===== src/rtl/lzrw_sequencer.sv =====
// LZRW1 compression control sequencer.
// Walks the input one item at a time and emits literal/copy items plus control words.
module lzrw_sequencer #(
   parameter int STRINGSIZE = 4096,
   parameter int MINMATCH   = 3
) (
   input  logic                              i_clk,
   input  logic                              i_rst_n,
   input  logic                              i_start,
   input  logic [$clog2(STRINGSIZE):0]       i_src_len,
   output logic [$clog2(STRINGSIZE)-1:0]     o_pos,
   output logic                              o_hash_en,
   input  logic                              i_tbl_rd_valid,
   input  logic                              i_tbl_hit,
   input  logic [3:0]                        i_cmp_len,
   output logic                              o_tbl_wr,
   output logic                              o_emit_valid,
   input  logic                              i_emit_ready,
   output logic                              o_emit_is_copy,
   output logic [3:0]                        o_emit_len,
   output logic                              o_ctrl_valid,
   input  logic                              i_ctrl_ready,
   output logic [15:0]                       o_ctrl_word,
   output logic                              o_busy,
   output logic                              o_done
);

   localparam int LW = $clog2(STRINGSIZE) + 1;

   localparam logic [2:0] S_IDLE    = 3'd0;
   localparam logic [2:0] S_LOOKUP  = 3'd1;
   localparam logic [2:0] S_WAIT    = 3'd2;
   localparam logic [2:0] S_DECIDE  = 3'd3;
   localparam logic [2:0] S_EMIT    = 3'd4;
   localparam logic [2:0] S_ADVANCE = 3'd5;
   localparam logic [2:0] S_FLUSH   = 3'd6;
   localparam logic [2:0] S_DONE    = 3'd7;

   logic [2:0]    r_state;
   logic [LW-1:0] r_len;
   logic [LW-1:0] r_pos;
   logic [3:0]    r_cnt;
   logic          r_hit;
   logic          r_looked;
   logic          r_is_copy;
   logic [3:0]    r_elen;
   logic [15:0]   r_ctrl;
   logic          r_busy;
   logic          r_done;

   logic [LW-1:0] w_rem;
   logic          w_short;
   logic [3:0]    w_clamp;
   logic          w_copy;
   logic [LW-1:0] w_step;
   logic [LW-1:0] w_pos_nx;
   logic [3:0]    w_cnt_nx;
   logic          w_start_ok;

   // Remaining bytes, clamped match length and next-position arithmetic.
   always_comb begin
      w_rem      = r_len - r_pos;
      w_short    = (w_rem < LW'(MINMATCH));
      w_clamp    = (w_rem < {{(LW-4){1'b0}}, i_cmp_len}) ? w_rem[3:0] : i_cmp_len;
      w_copy     = r_hit && (w_clamp >= 4'(MINMATCH));
      w_step     = r_is_copy ? {{(LW-4){1'b0}}, r_elen} : LW'(1);
      w_pos_nx   = r_pos + w_step;
      w_cnt_nx   = r_cnt + 4'd1;
      w_start_ok = i_start && ((r_state == S_IDLE) || (r_state == S_DONE));
   end

   // Strobes and valids decode straight from state so reset clears them at once.
   always_comb begin
      o_pos          = r_pos[LW-2:0];
      o_hash_en      = (r_state == S_LOOKUP) && !w_short;
      o_tbl_wr       = (r_state == S_EMIT) && i_emit_ready && r_looked;
      o_emit_valid   = (r_state == S_EMIT);
      o_emit_is_copy = r_is_copy;
      o_emit_len     = r_elen;
      o_ctrl_valid   = (r_state == S_FLUSH);
      o_ctrl_word    = r_ctrl;
      o_busy         = r_busy;
      o_done         = r_done;
   end

   // Main sequencing FSM: lookup, decide, emit, advance, flush.
   always_ff @(posedge i_clk or negedge i_rst_n) begin
      if (!i_rst_n) begin
         r_state   <= S_IDLE;
         r_len     <= '0;
         r_pos     <= '0;
         r_cnt     <= '0;
         r_hit     <= 1'b0;
         r_looked  <= 1'b0;
         r_is_copy <= 1'b0;
         r_elen    <= '0;
         r_ctrl    <= '0;
         r_busy    <= 1'b0;
         r_done    <= 1'b0;
      end else begin
         case (r_state)
            S_IDLE, S_DONE: begin
               if (w_start_ok) begin
                  r_len  <= i_src_len;
                  r_pos  <= '0;
                  r_cnt  <= '0;
                  r_ctrl <= '0;
                  if (i_src_len == '0) begin
                     r_done  <= 1'b1;
                     r_busy  <= 1'b0;
                     r_state <= S_DONE;
                  end else begin
                     r_done  <= 1'b0;
                     r_busy  <= 1'b1;
                     r_state <= S_LOOKUP;
                  end
               end
            end
            S_LOOKUP: begin
               if (w_short) begin
                  r_looked  <= 1'b0;
                  r_is_copy <= 1'b0;
                  r_elen    <= '0;
                  r_state   <= S_EMIT;
               end else begin
                  r_looked <= 1'b1;
                  r_state  <= S_WAIT;
               end
            end
            S_WAIT: begin
               if (i_tbl_rd_valid) begin
                  r_hit   <= i_tbl_hit;
                  r_state <= S_DECIDE;
               end
            end
            S_DECIDE: begin
               r_is_copy <= w_copy;
               r_elen    <= w_copy ? w_clamp : 4'd0;
               r_state   <= S_EMIT;
            end
            S_EMIT: begin
               if (i_emit_ready) begin
                  r_ctrl[r_cnt] <= r_is_copy;
                  r_state       <= S_ADVANCE;
               end
            end
            S_ADVANCE: begin
               r_pos <= w_pos_nx;
               r_cnt <= w_cnt_nx;
               if ((w_cnt_nx == 4'd0) || (w_pos_nx == r_len)) begin
                  r_state <= S_FLUSH;
               end else begin
                  r_state <= S_LOOKUP;
               end
            end
            S_FLUSH: begin
               if (i_ctrl_ready) begin
                  r_ctrl <= '0;
                  if (r_pos == r_len) begin
                     r_busy  <= 1'b0;
                     r_done  <= 1'b1;
                     r_state <= S_DONE;
                  end else begin
                     r_state <= S_LOOKUP;
                  end
               end
            end
            default: r_state <= S_IDLE;
         endcase
      end
   end

endmodule


===== config.mk =====
export PLATFORM = ihp-sg13g2
export DESIGN_NAME = lzrw_sequencer
export DESIGN_NICKNAME = d
export VERILOG_FILES = /design/src/rtl/lzrw_sequencer.sv
export SDC_FILE = /design/constraint.sdc
export NUM_CORES = 1
export LEC_CHECK = 0
export ABC_AREA = 1
export BUFFER_PORTS_ARGS = -buffer_cell sg13g2_buf_4
export CAP_MARGIN = 0
export CORE_ASPECT_RATIO = 1.1
export CORE_UTILIZATION = 40
export CTS_BUF_LIST = sg13g2_buf_8
export CTS_CLUSTER_SIZE = 7
export DETAILED_ROUTE_END_ITERATION = 8
export SLEW_MARGIN = 15
export SYNTH_ARGS = -nofsm -noshare
export SYNTH_HDL_FRONTEND = slang
export SYNTH_SLANG_ARGS = --single-unit

===== constraint.sdc =====
create_clock -name i_clk -period 3.4 [get_ports i_clk]
set_clock_uncertainty 0.2 [all_clocks]
set_input_delay 0.68 -clock i_clk [delete_from_list [all_inputs] [get_ports i_clk]]
set_output_delay 0.68 -clock i_clk [all_outputs]
set_load 0.02 [all_outputs]

===== ihp-sg13g2_excerpts/config.mk =====
# Some lines of ihp-sg13g2/config.mk
# A value set with ?= is a default, which the design's own settings replace.
export DONT_USE_CELLS += \
sg13g2_lgcp_1 \
sg13g2_sighold \
sg13g2_slgcp_1 \
sg13g2_dfrbp_2
export MIN_ROUTING_LAYER    ?= Metal2
export MAX_ROUTING_LAYER    ?= Metal5

===== ihp-sg13g2_excerpts/tech.lef =====
# Some lines of ihp-sg13g2/lef/sg13g2_tech.lef
LAYER Metal2
  TYPE ROUTING ;
  DIRECTION VERTICAL ;
  PITCH 0.48 ;
  WIDTH 0.20 ;
END Metal2
LAYER Metal3
  TYPE ROUTING ;
  DIRECTION HORIZONTAL ;
  PITCH 0.42 ;
  WIDTH 0.20 ;
END Metal3
LAYER Metal4
  TYPE ROUTING ;
  DIRECTION VERTICAL ;
  PITCH 0.48 ;
  WIDTH 0.20 ;
END Metal4
LAYER Metal5
  TYPE ROUTING ;
  DIRECTION HORIZONTAL ;
  PITCH 0.42 ;
  WIDTH 0.20 ;
END Metal5
# Some lines of ihp-sg13g2/lef/sg13g2_stdcell.lef
SITE CoreSite
  CLASS CORE ;
  SIZE 0.48 BY 3.78 ;
END CoreSite

===== ihp-sg13g2_excerpts/setRC.tcl =====
# Some lines of ihp-sg13g2/setRC.tcl
# Resistance in kohm and capacitance in pF, per um of wire. Final timing uses extracted values instead.
set_layer_rc -layer Metal2 -resistance 2.53519E-03 -capacitance 1.69121E-04
set_layer_rc -layer Metal3 -resistance 1.54329E-03 -capacitance 1.82832E-04
set_layer_rc -layer Metal4 -resistance 6.31424E-04 -capacitance 1.66454E-04
set_layer_rc -layer Metal5 -resistance 6.84051E-04 -capacitance 8.57431E-05
set_wire_rc -signal -resistance 2.07259E-03 -capacitance 1.73072E-04
set_wire_rc -clock -resistance 2.48603E-03 -capacitance 1.44812E-04

===== ihp-sg13g2_excerpts/cells.lib =====
/* Parts of the Liberty data used for synthesis and timing (excerpt, values as in the source). It
   holds, for a selection of cell families, the type with the most instances after synthesis of run
   1. Some cells of the worst setup path after layout of run 1 are included. Some of that path's
   arcs have their delay table, with only the index points near the path's slews and loads. Further
   tables are examples, with their first few index points only. Other cells, attributes and tables
   are omitted. */
/* ihp-sg13g2/lib/sg13g2_stdcell_typ_1p20V_25C.lib */
library (sg13g2_stdcell_typ_1p20V_25C) {
  delay_model : table_lookup;
  capacitive_load_unit (1,pf);
  leakage_power_unit : "1pW";
  time_unit : "1ns";
  voltage_unit : "1V";
  input_threshold_pct_fall : 50;
  input_threshold_pct_rise : 50;
  nom_temperature : 25;
  nom_voltage : 1.2;
  output_threshold_pct_fall : 50;
  output_threshold_pct_rise : 50;
  slew_lower_threshold_pct_fall : 20;
  slew_lower_threshold_pct_rise : 20;
  slew_upper_threshold_pct_fall : 80;
  slew_upper_threshold_pct_rise : 80;
  operating_conditions (sg13g2_stdcell_typ_1p20V_25C) {
    process : 1;
    temperature : 25;
    voltage : 1.2;
  }
  power_lut_template (POWER_7x7ds1) {
    variable_1 : input_transition_time;
    variable_2 : total_output_net_capacitance;
  }
  lu_table_template (TIMING_DELAY_7x7ds1) {
    variable_1 : input_net_transition;
    variable_2 : total_output_net_capacitance;
  }
  cell (sg13g2_buf_4) {
    area : 14.5152;
    pin (X) {
      direction : "output";
      function : "A";
      timing () {
        related_pin : "A";
        timing_sense : positive_unate;
        timing_type : combinational;
        cell_fall (TIMING_DELAY_7x7ds1) {
          index_1 ("0.0186, 0.0966, 0.174");
          index_2 ("0.001, 0.0936");
          values ( \
            "0.0624446, 0.126646", \
            "0.0998451, 0.165055", \
            "0.124525, 0.191821" \
          );
        }
      }
    }
    pin (A) {
      direction : "input";
      capacitance : 0.00370215;
      rise_capacitance : 0.0038592;
      fall_capacitance : 0.00354511;
    }
  }
  cell (sg13g2_inv_1) {
    area : 5.4432;
    cell_leakage_power : 63.0032;
    pin (Y) {
      direction : "output";
      function : "!(A)";
    }
    pin (A) {
      direction : "input";
      capacitance : 0.00286745;
      rise_capacitance : 0.0029192;
      fall_capacitance : 0.00281571;
    }
  }
  cell (sg13g2_inv_4) {
    area : 10.8864;
    pin (Y) {
      direction : "output";
      function : "!(A)";
      timing () {
        related_pin : "A";
        timing_sense : negative_unate;
        timing_type : combinational;
        cell_rise (TIMING_DELAY_7x7ds1) {
          index_1 ("0.0186, 0.0966");
          index_2 ("0.001, 0.0936");
          values ( \
            "0.01671, 0.0844096", \
            "0.031066, 0.126824" \
          );
        }
      }
    }
    pin (A) {
      direction : "input";
      capacitance : 0.0112211;
      rise_capacitance : 0.0114223;
      fall_capacitance : 0.0110198;
    }
  }
  cell (sg13g2_nand2_1) {
    area : 7.2576;
    cell_leakage_power : 81.2456;
    pin (Y) {
      direction : "output";
      function : "!(A*B)";
      internal_power () {
        related_pin : "B";
        rise_power (POWER_7x7ds1) {
          index_1 ("0.0186, 0.0966");
          index_2 ("0.001, 0.0234");
          values ( \
            "0.00191815, 0.00206323", \
            "0.00176814, 0.00192937" \
          );
        }
      }
    }
    pin (A) {
      direction : "input";
      capacitance : 0.00288593;
      rise_capacitance : 0.00292764;
      fall_capacitance : 0.00284422;
    }
    pin (B) {
      direction : "input";
      capacitance : 0.00297812;
      rise_capacitance : 0.00309603;
      fall_capacitance : 0.0028602;
    }
  }
  cell (sg13g2_nand3_1) {
    area : 9.072;
    pin (Y) {
      direction : "output";
      function : "!(A*B*C)";
      timing () {
        related_pin : "A";
        timing_sense : negative_unate;
        timing_type : combinational;
        cell_fall (TIMING_DELAY_7x7ds1) {
          index_1 ("0.0186, 0.0966, 0.174");
          index_2 ("0.001, 0.0234");
          values ( \
            "0.0439296, 0.180243", \
            "0.0694206, 0.217081", \
            "0.0856332, 0.252329" \
          );
        }
      }
    }
    pin (A) {
      direction : "input";
      capacitance : 0.00287977;
      rise_capacitance : 0.00291574;
      fall_capacitance : 0.0028438;
    }
    pin (B) {
      direction : "input";
      capacitance : 0.00300949;
      rise_capacitance : 0.00311491;
      fall_capacitance : 0.00290407;
    }
    pin (C) {
      direction : "input";
      capacitance : 0.00297917;
      rise_capacitance : 0.00310025;
      fall_capacitance : 0.00285809;
    }
  }
  cell (sg13g2_nor2_1) {
    area : 7.2576;
    cell_leakage_power : 82.9235;
    pin (Y) {
      direction : "output";
      function : "!(A+B)";
    }
    pin (A) {
      direction : "input";
      capacitance : 0.00304068;
      rise_capacitance : 0.00301218;
      fall_capacitance : 0.00306918;
    }
    pin (B) {
      direction : "input";
      capacitance : 0.00291906;
      rise_capacitance : 0.00299277;
      fall_capacitance : 0.00284534;
    }
  }
  cell (sg13g2_nor2_2) {
    area : 10.8864;
    pin (Y) {
      direction : "output";
      function : "!(A+B)";
      timing () {
        related_pin : "B";
        timing_sense : negative_unate;
        timing_type : combinational;
        cell_fall (TIMING_DELAY_7x7ds1) {
          index_1 ("0.0186, 0.0966");
          index_2 ("0.001, 0.0234, 0.039");
          values ( \
            "0.0197571, 0.0476104, 0.0650549", \
            "0.0386333, 0.0870498, 0.10944" \
          );
        }
      }
    }
    pin (A) {
      direction : "input";
      capacitance : 0.00580332;
      rise_capacitance : 0.0057576;
      fall_capacitance : 0.00584904;
    }
    pin (B) {
      direction : "input";
      capacitance : 0.00560432;
      rise_capacitance : 0.00575112;
      fall_capacitance : 0.00545751;
    }
  }
  cell (sg13g2_o21ai_1) {
    area : 9.072;
    cell_leakage_power : 126.64;
    pin (Y) {
      direction : "output";
      function : "!((A1+A2)*B1)";
      timing () {
        related_pin : "A1";
        timing_sense : negative_unate;
        timing_type : combinational;
        cell_rise (TIMING_DELAY_7x7ds1) {
          index_1 ("0.0186, 0.0966, 0.174");
          index_2 ("0.001, 0.0234, 0.039");
          values ( \
            "0.0668415, 0.223627, 0.330984", \
            "0.0953483, 0.256032, 0.363672", \
            "0.113884, 0.283765, 0.391799" \
          );
        }
      }
      internal_power () {
        related_pin : "B1";
        rise_power (POWER_7x7ds1) {
          index_1 ("0.0186, 0.0966");
          index_2 ("0.001, 0.0234, 0.039");
          values ( \
            "0.00172614, 0.00224959, 0.00224182", \
            "0.00156982, 0.00200902, 0.00204874" \
          );
        }
      }
    }
    pin (A1) {
      direction : "input";
      capacitance : 0.00337155;
      rise_capacitance : 0.00346418;
      fall_capacitance : 0.00327892;
    }
    pin (A2) {
      direction : "input";
      capacitance : 0.0033406;
      rise_capacitance : 0.00352754;
      fall_capacitance : 0.00315366;
    }
    pin (B1) {
      direction : "input";
      capacitance : 0.00320963;
      rise_capacitance : 0.00329962;
      fall_capacitance : 0.00311964;
    }
  }
}

# Use of the excerpt's cells after synthesis of run 1
# synth_cells_by_type
cell	n	area_um2
inv_1	83	451.8
nand2_1	81	587.9
o21ai_1	65	589.7
nor2_1	59	428.2
nand3_1	24	217.7
nor2_2	12	130.6
inv_4	2	21.8
types not in the excerpt (23)	211	4486.8
all cells	537	6914.5

# Slew, load and delay along the final worst setup path of run 1
# With extracted wires. A load is pins plus wire; the timer also models wire resistance, so a delay can differ from the table's value at that load.
# layout_path_start
kind	register -> output
launch_clk_at_ns	0.2245
# layout_path_arcs
cell	pins	edge_in_out	wire_delay_in_ns	in_slew_ns	load_cap_pF	arc_delay_ns
dfrbpq_1	CLK to Q	rise to fall	0.0000	0.0267	0.0224	0.2104
inv_4	A to Y	fall to rise	0.0001	0.0761	0.0206	0.0459
nor2_2	B to Y	rise to fall	0.0001	0.0369	0.0107	0.0383
o21ai_1	A1 to Y	fall to rise	0.0001	0.0373	0.0146	0.1692
nand2_1	A to Y	rise to fall	0.0002	0.1736	0.0061	0.0964
nand2_2	A to Y	fall to rise	0.0000	0.0704	0.0119	0.0523
nand2_2	A to Y	rise to fall	0.0001	0.0429	0.0072	0.0488
nand3_1	A to Y	fall to rise	0.0001	0.0499	0.0072	0.0548
nand3_1	A to Y	rise to fall	0.0000	0.0551	0.0082	0.1016
nand2_1	A to Y	fall to rise	0.0001	0.1084	0.0067	0.0680
nand2_1	A to Y	rise to fall	0.0000	0.0522	0.0067	0.0661
xnor2_1	B to Y	fall to fall	0.0001	0.0538	0.0051	0.1034
nor2_1	B to Y	fall to rise	0.0000	0.0619	0.0037	0.0651
nand2_1	A to Y	rise to fall	0.0000	0.0560	0.0069	0.0680
nor2_2	B to Y	fall to rise	0.0001	0.0551	0.0216	0.1091
nand3_1	B to Y	rise to fall	0.0002	0.1079	0.0072	0.1221
nand2b_1	A_N to Y	fall to fall	0.0000	0.0902	0.0196	0.1720
nand2_2	A to Y	fall to rise	0.0006	0.1264	0.0220	0.0882
inv_1	A to Y	rise to fall	0.0002	0.0716	0.0043	0.0436
buf_4	A to X	fall to fall	0.0000	0.0288	0.0224	0.0821
# layout_capture
arrival_time_ns	2.0322
required_ns	2.5200
slack_ns	0.4878

==> impl_metrics.toml, run 1 <==
[setup_path]
arrival_ps = 2030
critPathRequiredTime_ps = 2520
critPathMostFrequentCell = "nand2_1"
critPathBufInv = 3
cp-end-kind = "output port"
crit_slowest_cell = "dfrbpq_1"
worstSetupPathType = "register to output port"
crit_chain = "inv_4 > nor2_2 > o21ai_1 > nand2_1 > nand2_2 > nand2_2 > nand3_1 > nand3_1 > nand2_1 > nand2_1 > xnor2_1 > nor2_1 > nand2_1 > nor2_2 > nand3_1 > nand2b_1 > nand2_2 > inv_1 > buf_4"
worstSetupStartpointType = "register"
crit_family = "simple AND/OR/NAND/NOR gates"
critical_path.max_fanout = 5
cpPeakStageDelay_ps = 210

[place]
dp_cells = 595
place.gp.congestion = 0.487
post_dp_cell_area_sq_um = 7750
dp_hpwl_microns = 11100
port-buffer-count = 62

[floorplan]
initial_core_util_pct = 40.7
dieWidth_microns = 160
placementRows = 36
tap_cells = 0
core_area_sq_um = 17000
dieArea_sq_um = 27700
io_pins = 63
chipHeight_microns = 173

[grt]
track_usage_pct = 6.83
grt_start_max_net_pins = 17
antenna_found_initial = 0
overflow = 0
grt_first_pass_wirelength_microns = 21600
grt_pass1_vias = 3387

[power]
power_w = 0.00299
vdd_ir_drop_max_mv = 7.89
leakage_nw = 591
powerDensity_nw_per_um2 = 365

[clock_network]
cts-root-buf = "buf_8"
cts_sinks = 58
post_cts_resized = 0
cts_hold_buffers = 0
cts_setup_buffers = 0
htree_levels = 4
clockBufferDepth = 2
cts_tree = "built"
clk_latency_ps = 230
cts-buffers-inserted = 17
clkSlewWorstSetupHoldPaths_ps = 30

[final_layout]
nFillCells = 1051
final_area_sq_um = 8180
final_cells = 618
num-nets-final = 638
antenna_cells = 0
syn2layout_area_growth_pct = 18.3
layout-drive-gt1-share_pct = 19.3

[logic_synthesis]
yosys-top-cells-area = "dfrbpq_1 41%, o21ai_1 8.5%, nand2_1 8.5%"
synth_top_cell_by_area = "dfrbpq_1"
ys_warn_count = 1
syn-cell-area_sq_um = 6910
synth.distinct_cells = 30
synthFlopType = "dfrbpq_1"
synthCells = 537
syn_nets = 561
yosys.cell_count.top_type = "inv_1"
synth_top_area_share_pct = 41.1
seq_area_frac_synth_pct = 41.1
synthTopCellsByCount = "83 x inv_1, 81 x nand2_1, 65 x o21ai_1"
synth_seq_cells = 58
avgSynthCellArea_sq_um = 12.9

[worst_hold_path]
hp-class = "register to register"

[drt]
first_iter_violations = 198
routed_via_density = 5.64
avgRoutedWirePerCell_microns = 21.7
ant_nets = 0
vias = 3484
remaining_drc_errors = 0
totalWireLength_microns = 13400
first_pass_iters = 4

[timing]
fin_tns_setup_ps = 0
fmax_ghz = 0.343
layout_min_cycle_time_ps = 2910
post-route-period-util_pct = 85.7
hold_viol_final = 0
setup_viol = 0
fanout_violations = 1
relSlewSlack_pct = 86.8
maxSlewViolCount = 0
grt_setup_unrepaired = "no"
worst_slew_pin_slew_ps = 331

[outcome]
violations = "fanout limit"
status = "complete, but fails checks"

[job]
drv_cap = 0
worst paths after layout:
path	from	end	slack, ps	depth (start not counted)
hold / removal	o_ctrl_word[10]$_DFFE_PN0P_	o_ctrl_word[10]$_DFFE_PN0P_	90	2
hold reg to reg	o_ctrl_word[10]$_DFFE_PN0P_	o_ctrl_word[10]$_DFFE_PN0P_	90	2
setup reg to reg	o_emit_is_copy$_DFFE_PN0P_	r_state[2]$_DFFE_PN0P_	1120	21
max in group asynchronous	i_rst_n	o_emit_is_copy$_DFFE_PN0P_	1730	4
setup / recovery	r_pos[0]$_DFFE_PN0P_	o_hash_en	490	19
min in group asynchronous	i_rst_n	r_pos[3]$_DFFE_PN0P_	460	1
final cells by class:
| class | count | area, sq um | share of cell area [%] |
|---|---|---|---|
| clock buffer | 17 | 401 | 4.90 |
| clock inverter | 6 | 32.7 | 0.399 |
| inverter | 88 | 495 | 6.06 |
| multi-input combinational | 367 | 3360 | 41.1 |
| sequential | 58 | 2840 | 34.7 |
| timing repair buffer | 82 | 1050 | 12.8 |
worst min-delay path, cell delays in order, from the launching register on:
cell,delay [ps]
dfrbpq_1,180
nand2_1,40
o21ai_1,40
power breakdown:
| group | internal [W] | switching (W) |
|---|---|---|
| clock network | 0.000368 | 0.000205 |
| logic | 0.000429 | 0.000709 |
| registers | 0.00117 | 0.000106 |
| total | 0.00197 | 0.00102 |
state kept, by name (all words and copies together), names as in the netlist:
| register | cells |
|---|---|
| o_ctrl_word | 16 |
| r_state | 3 |
| r_hit | 1 |
| r_looked | 1 |
| r_cnt | 4 |
| o_busy | 1 |
| o_emit_len | 4 |
| r_len | 13 |
| o_done | 1 |
| o_emit_is_copy | 1 |
| r_pos | 13 |
per-layer routing:
layer / track usage [%] / wire [microns] / up-vias
Metal5: 0 / 0 / -
Metal4: 0 / 405 / 0
Metal3: 10.0 / 5430 / 64
Metal2: 18.3 / 7540 / 1526
Metal1: - / - / 1894
cells in the final DEF, fill, tap and decap left out, drive strengths merged:
master	n
nand3	24
nor2b	12
mux2	4
and2	1
xnor2	20
a22oi	5
nand2b	9
nand3b	1
nand4	8
nor3	5
dfrbpq	58
inv	94
buf	99
nor4	3
xor2	4
a221oi	1
nor2	71
nand2	100
a21oi	33
o21ai	65
a21o	1
kinds of logic after synthesis:
family	after synthesis	share of synthesized area (%)
and+or+nand+nor	234	28.4
AOI/OAI and AO/OA	105	14.1
buffers and inverters	112	10.3
muxes	4	1.05
xor gates and xnor gates	24	5.04
DFF	58	41.1
stage by stage:
| step | setup WS, ps | utilization (%) | hold slack (ps) |
|---|---|---|---|
| 4_1_cts | 482 | 48.2 | 94.0 |
| 2_1_floorplan | 1050 | - | 78.0 |
| 3_5_place_dp | 730 | 45.6 | 85.7 |
| 5_1_grt | 239 | 48.2 | 101 |
| 6_report | 488 | 48.2 | 88.9 |
| 3_3_place_gp | 776 | 45.6 | 83.2 |
Power figures use the tool's default switching activity.
==> inputs of run 2 (changes only) <==
--- a/config.mk
+++ b/config.mk
@@ -13,6 +13,7 @@
 export CTS_BUF_LIST = sg13g2_buf_8
 export CTS_CLUSTER_SIZE = 7
 export DETAILED_ROUTE_END_ITERATION = 8
+export GPL_ROUTABILITY_DRIVEN = 0
 export SLEW_MARGIN = 15
 export SYNTH_ARGS = -nofsm -noshare
 export SYNTH_HDL_FRONTEND = slang
==> constraint.sdc (replaced) <==
create_clock -name i_clk -period 2.9 [get_ports i_clk]
set_clock_uncertainty 0.2 [all_clocks]
set_input_delay 0.58 -clock i_clk [delete_from_list [all_inputs] [get_ports i_clk]]
set_output_delay 0.58 -clock i_clk [all_outputs]
set_load 0.02 [all_outputs]
==> run 2 against run 1 <==
Critical endpoint unchanged. Critical path depth stayed put. Total power increased by 19%. Hold slack hardly changed. Sequential share of layout area fell by 0.22 points. Core utilization up 0.41 points. Worst setup slack worse by 340 ps. The flow still finishes with violations (fanout limit). Largest power group unchanged. Design area rose by 0.84%. Count of clock-buffer cells in the layout unchanged.
==> impl_metrics.toml, run 2 (same netlist as run 1, synthesis figures left out) <==
[setup_path]
crit_chain = "inv_2 > nor2_1 > o21ai_1 > nand2_1 > nand2_2 > nand2_2 > nand3_1 > nand3_1 > nand2_1 > nand2_1 > xnor2_1 > nor2_1 > nand2_1 > nor2_2 > nand3_1 > nand2b_2 > nand2_2 > inv_1 > buf_4"
cp-startpoint = "r_pos[1]$_DFFE_PN0P_"
worstSetupStartpointType = "register"
cp-end-kind = "output port"
critPathRequiredTime_ps = 2120
arrival_ps = 1970
critical_path.max_fanout = 4
critPathMostFrequentCell = "nand2_1"
r2r_start = "r_pos[1]$_DFFE_PN0P_"
cpPeakStageDelay_ps = 200
crit_slowest_cell = "dfrbpq_2"
worstSetupPathType = "register to output port"

[timing]
fin_tns_setup_ps = 0
fmax_ghz = 0.363
setup_ws_ps = 148
worst_slew_pin_slew_ps = 315
layout_min_cycle_time_ps = 2750
maxSlewViolCount = 0
relSlewSlack_pct = 87.4
fanout_violations = 1
setup_viol = 0
post-route-period-util_pct = 94.9
hold_viol_final = 0

[final_layout]
mostFrequentLayoutCells = "89 x inv_1, 79 x nand2_1, 65 x o21ai_1"
layout-drive-gt1-share_pct = 20.0
syn2layout_area_growth_pct = 19.3
num-nets-final = 645
largest_reg_flops = 16
final_common_cell = "inv_1"
final_area_sq_um = 8250
antenna_cells = 0
nFillCells = 1030

[clock_network]
htree_levels = 4
cts_tree = "built"
cts_sinks = 58
clk_latency_ps = 230
cts-root-buf = "buf_8"
cts-buffers-inserted = 17
clockBufferDepth = 2
cts_hold_buffers = 0
clkSlewWorstSetupHoldPaths_ps = 30

[worst_hold_path]
worstHoldStart = "o_ctrl_word[14]$_DFFE_PN0P_"
hp-class = "register to register"

[power]
vdd_ir_drop_max_mv = 9.31
powerDensity_nw_per_um2 = 429
leakage_nw = 591

[outcome]
status = "complete, but fails checks"
violations = "fanout limit"

[drt]
avgRoutedWirePerCell_microns = 21.8
totalWireLength_microns = 13700
ant_nets = 0
vias = 3539
first_pass_iters = 4
wl_metal2_microns = 7760
route.metal4.wl_microns = 514
first_iter_violations = 230
remaining_drc_errors = 0
dr_wl_metal3_microns = 5380
routed_via_density = 5.66

[floorplan]
io_pins = 63
initial_core_util_pct = 40.7
chipHeight_microns = 173
core_area_sq_um = 17000
placementRows = 36
tap_cells = 0
dieWidth_microns = 160
dieArea_sq_um = 27700

[grt]
track_usage_pct = 6.83
overflow = 0
grt_pass1_vias = 3379
grt_first_pass_wirelength_microns = 21700
antenna_found_initial = 0
grt_start_max_net_pins = 17

[place]
dpl_worst_slack_ps = 326
post_dp_cell_area_sq_um = 7750
dp_hpwl_microns = 11100
port-buffer-count = 62

[job]
drv_cap = 0
==> run 2: worst paths after layout <==
check | cells after the start | end | slack (ps)
max in group asynchronous | 4 | o_ctrl_word[6]$_DFFE_PN0P_ | 1490
min in group asynchronous | 1 | r_pos[7]$_DFFE_PN0P_ | 360
worst max register to register | 21 | o_emit_is_copy$_DFFE_PN0P_ | 610
worst max-delay path | 19 | o_hash_en | 150
worst min-delay path | 2 | o_ctrl_word[14]$_DFFE_PN0P_ | 90
worst min register to register | 2 | o_ctrl_word[14]$_DFFE_PN0P_ | 90
==> run 2: cell type report <==
type	count	area [sq um]	area share (%)
clock inverter	6	32.7	0.396
inverter	88	495	6.01
clock buffer	17	401	4.86
timing repair buffer	89	1100	13.3
sequential	58	2850	34.5
multi-input combinational	367	3380	40.9
==> run 2: repair_timing <==
| item | in CTS | in global routing |
|---|---|---|
| endpoints found under the setup margin | 0 | 1 |
| setup buffers | 0 | 6 |
| resized for setup | 0 | 6 |
==> run 2: power by group <==
part	total, W	switching, W	internal, W
Sequential	0.00150	0.000125	0.00138
Clock	0.000679	0.000247	0.000431
Combinational	0.00136	0.000848	0.000515
Total	0.00354	0.00122	0.00232
==> run 2: metal layers <==
metal	vias up	track usage (%)	share of wire, %
Metal5	-	0	0
Metal4	0	0	3.8
Metal3	99	9.71	39
Metal2	1522	18.6	57
Metal1	1918	-	-
==> run 2: per-stage QoR <==
stage                     total power, W  util (%)  instances  hold slack, ps
after CTS                        0.00354      48.2        619            93.4
after floorplan                  0.00249         -        537            78.0
final                            0.00354      48.6        625            88.8
after global placement           0.00281      45.7        596            83.6
after detailed placement         0.00284      45.7        596            83.6
after global routing             0.00378      48.6        625             102
==> run 2: critical path: cells and delay by family (launching register included) <==
family                 cells  cell delay [ps]
XOR/XNOR                   1              100
AND/OR/NAND/NOR           14             1090
flip-flops                 1              200
buffers and inverters      3              160
AO/OA/AOI/OAI              1              190
==> inputs of run 3 (changes only) <==
--- a/config.mk
+++ b/config.mk
@@ -8,7 +8,7 @@
 export ABC_AREA = 1
 export BUFFER_PORTS_ARGS = -buffer_cell sg13g2_buf_4
 export CAP_MARGIN = 0
-export CORE_ASPECT_RATIO = 1.1
+export CORE_ASPECT_RATIO = 0.9
 export CORE_UTILIZATION = 40
 export CTS_BUF_LIST = sg13g2_buf_8
 export CTS_CLUSTER_SIZE = 7
==> run 3 against run 2 <==
The run still ends with fanout limit unresolved. Worst setup slack improved by 35 ps. Clock power is essentially flat. Cell count down 0.48%. Design area is 0.33% lower. Die area about the same. Critical endpoint unchanged. Largest power group unchanged.
==> impl_metrics.toml, run 3 (same netlist as run 1, synthesis figures left out) <==
[outcome]
status = "complete, but fails checks"
violations = "fanout limit"

[timing]
post-route-period-util_pct = 93.7
worst_slew_pin_slew_ps = 284
fmax_ghz = 0.368
hold_viol_final = 0
grt_setup_unrepaired = "no"
fin_hold_ws_ps = 91.7
relSlewSlack_pct = 88.7
layout_min_cycle_time_ps = 2720
fin_tns_setup_ps = 0
fanout_violations = 1
maxSlewViolCount = 0
setup_viol = 0

[floorplan]
dieArea_sq_um = 27700
core_area_sq_um = 16700
dieWidth_microns = 174
tap_cells = 0
chipHeight_microns = 160
initial_core_util_pct = 41.4
placementRows = 32
io_pins = 63

[place]
post_dp_cell_area_sq_um = 7760
dp_hpwl_microns = 11200
port-buffer-count = 62

[worst_hold_path]
worstHoldStart = "o_ctrl_word[6]$_DFFE_PN0P_"
holdPathEnd = "o_ctrl_word[6]$_DFFE_PN0P_"
min_path_cells = 2
hp-class = "register to register"

[final_layout]
final_common_cell = "inv_1"
final_area_sq_um = 8220
num-nets-final = 642
seq_area_sq_um = 2840
final_util_pct = 49.2
nFillCells = 1027
syn2layout_area_growth_pct = 18.9
layout-drive-gt1-share_pct = 19.8
multi_input_area_sq_um = 3370
largest_reg_flops = 16
mostFrequentLayoutCells = "89 x inv_1, 80 x nand2_1, 65 x o21ai_1"
antenna_cells = 0

[setup_path]
cp-end-kind = "output port"
critPathRequiredTime_ps = 2120
worstSetupPathType = "register to output port"
ff2ff_path_depth = 21
cpPeakStageDelay_ps = 210
r2r_slack_ps = 630
regToRegEndpoint = "r_state[2]$_DFFE_PN0P_"
arrival_ps = 1940
worstSetupStartpointType = "register"
crit_chain = "inv_2 > nor2_1 > o21ai_1 > nand2_1 > nand2_2 > nand2_2 > nand2_1 > xnor2_1 > nor3_1 > nand3_1 > nor2_1 > nand2_1 > nor2_2 > nand3_1 > nand2b_2 > nand2_2 > inv_1 > buf_4"
critical_path.max_fanout = 4
crit_slowest_cell = "dfrbpq_1"
r2r_start = "o_emit_is_copy$_DFFE_PN0P_"

[clock_network]
clkSlewWorstSetupHoldPaths_ps = 30
htree_levels = 4
cts_hold_buffers = 0
cts-buffers-inserted = 17
cts-root-buf = "buf_8"
cts_tree = "built"
clockBufferDepth = 2
cts_sinks = 58
clk_latency_ps = 220

[drt]
avgRoutedWirePerCell_microns = 22.1
remaining_drc_errors = 0
vias = 3529
ant_nets = 0
totalWireLength_microns = 13800
first_pass_iters = 4
first_iter_violations = 171
routed_via_density = 5.67

[grt]
track_usage_pct = 7.09
grt_pass1_vias = 3699
overflow = 0
antenna_found_initial = 0
grt_first_pass_wirelength_microns = 22800
grt_start_max_net_pins = 17

[power]
leakage_nw = 573
powerDensity_nw_per_um2 = 430
vdd_ir_drop_max_mv = 6.73

[job]
drv_cap = 0
## run 3: cell count changes in the layout (fill, tap and decap cells not counted), sizes merged
cell  delta
buf      -3
## run 3: per-stage QoR
| step | std cells | setup WS (ps) | total power [W] |
|---|---|---|---|
| 2_1_floorplan | 537 | 655 | 0.00249 |
| 3_3_place_gp | 596 | 418 | 0.00282 |
| 3_5_place_dp | 596 | 376 | 0.00284 |
| 4_1_cts | 619 | 116 | 0.00353 |
| 5_1_grt | 622 | 10.7 | 0.00377 |
| 6_report | 622 | 183 | 0.00354 |
## run 3: layout make-up
type / instances / share of cell area, %
sequential: 58 / 34.6
inverter: 88 / 6.03
timing repair buffer: 86 / 13.1
clock buffer: 17 / 4.88
multi-input combinational: 367 / 41.0
clock inverter: 6 / 0.397
## run 3: layer usage
layer	up-vias	wire, microns	track usage (%)	part of all wire, %
Metal1	1905	-	-	-
Metal2	1581	7160	17.3	52
Metal3	43	6410	11.6	47
Metal4	0	204	0	1.5
Metal5	-	0	0	0
## run 3: where the power goes
part	switching [W]	internal (W)
combinational	0.000850	0.000511
clock	0.000244	0.000431
sequential	0.000127	0.00137
## run 3: critical path: cells and delay by family, from the launching register on
| family | cells | cell delay, ps |
|---|---|---|
| XOR/XNOR | 1 | 120 |
| AND/OR/NAND/NOR | 13 | 1070 |
| buffers and inverters | 3 | 170 |
| AO/OA/AOI/OAI | 1 | 110 |
| flip-flops | 1 | 210 |
## run 3: how the worst max path moves through the flow
stage | cells past startpoint | startpoint | to | slack, ps
floorplan | 18 | r_pos[0]$_DFFE_PN0P_ | o_hash_en | 650
global placement | 19 | r_pos[0]$_DFFE_PN0P_ | o_hash_en | 420
detailed placement | 18 | r_pos[0]$_DFFE_PN0P_ | o_hash_en | 380
CTS | 18 | r_pos[1]$_DFFE_PN0P_ | o_hash_en | 120
global route | 20 | r_pos[1]$_DFFE_PN0P_ | o_hash_en | 10
finish | 18 | r_pos[1]$_DFFE_PN0P_ | o_hash_en | 180
## run 3: repair_timing
item / 4_1_cts / 5_1_grt
resized for setup: 0 / 2
endpoints found under the hold margin: 0 / 0
endpoints found under the setup margin: 0 / 1
setup buffers: 0 / 3
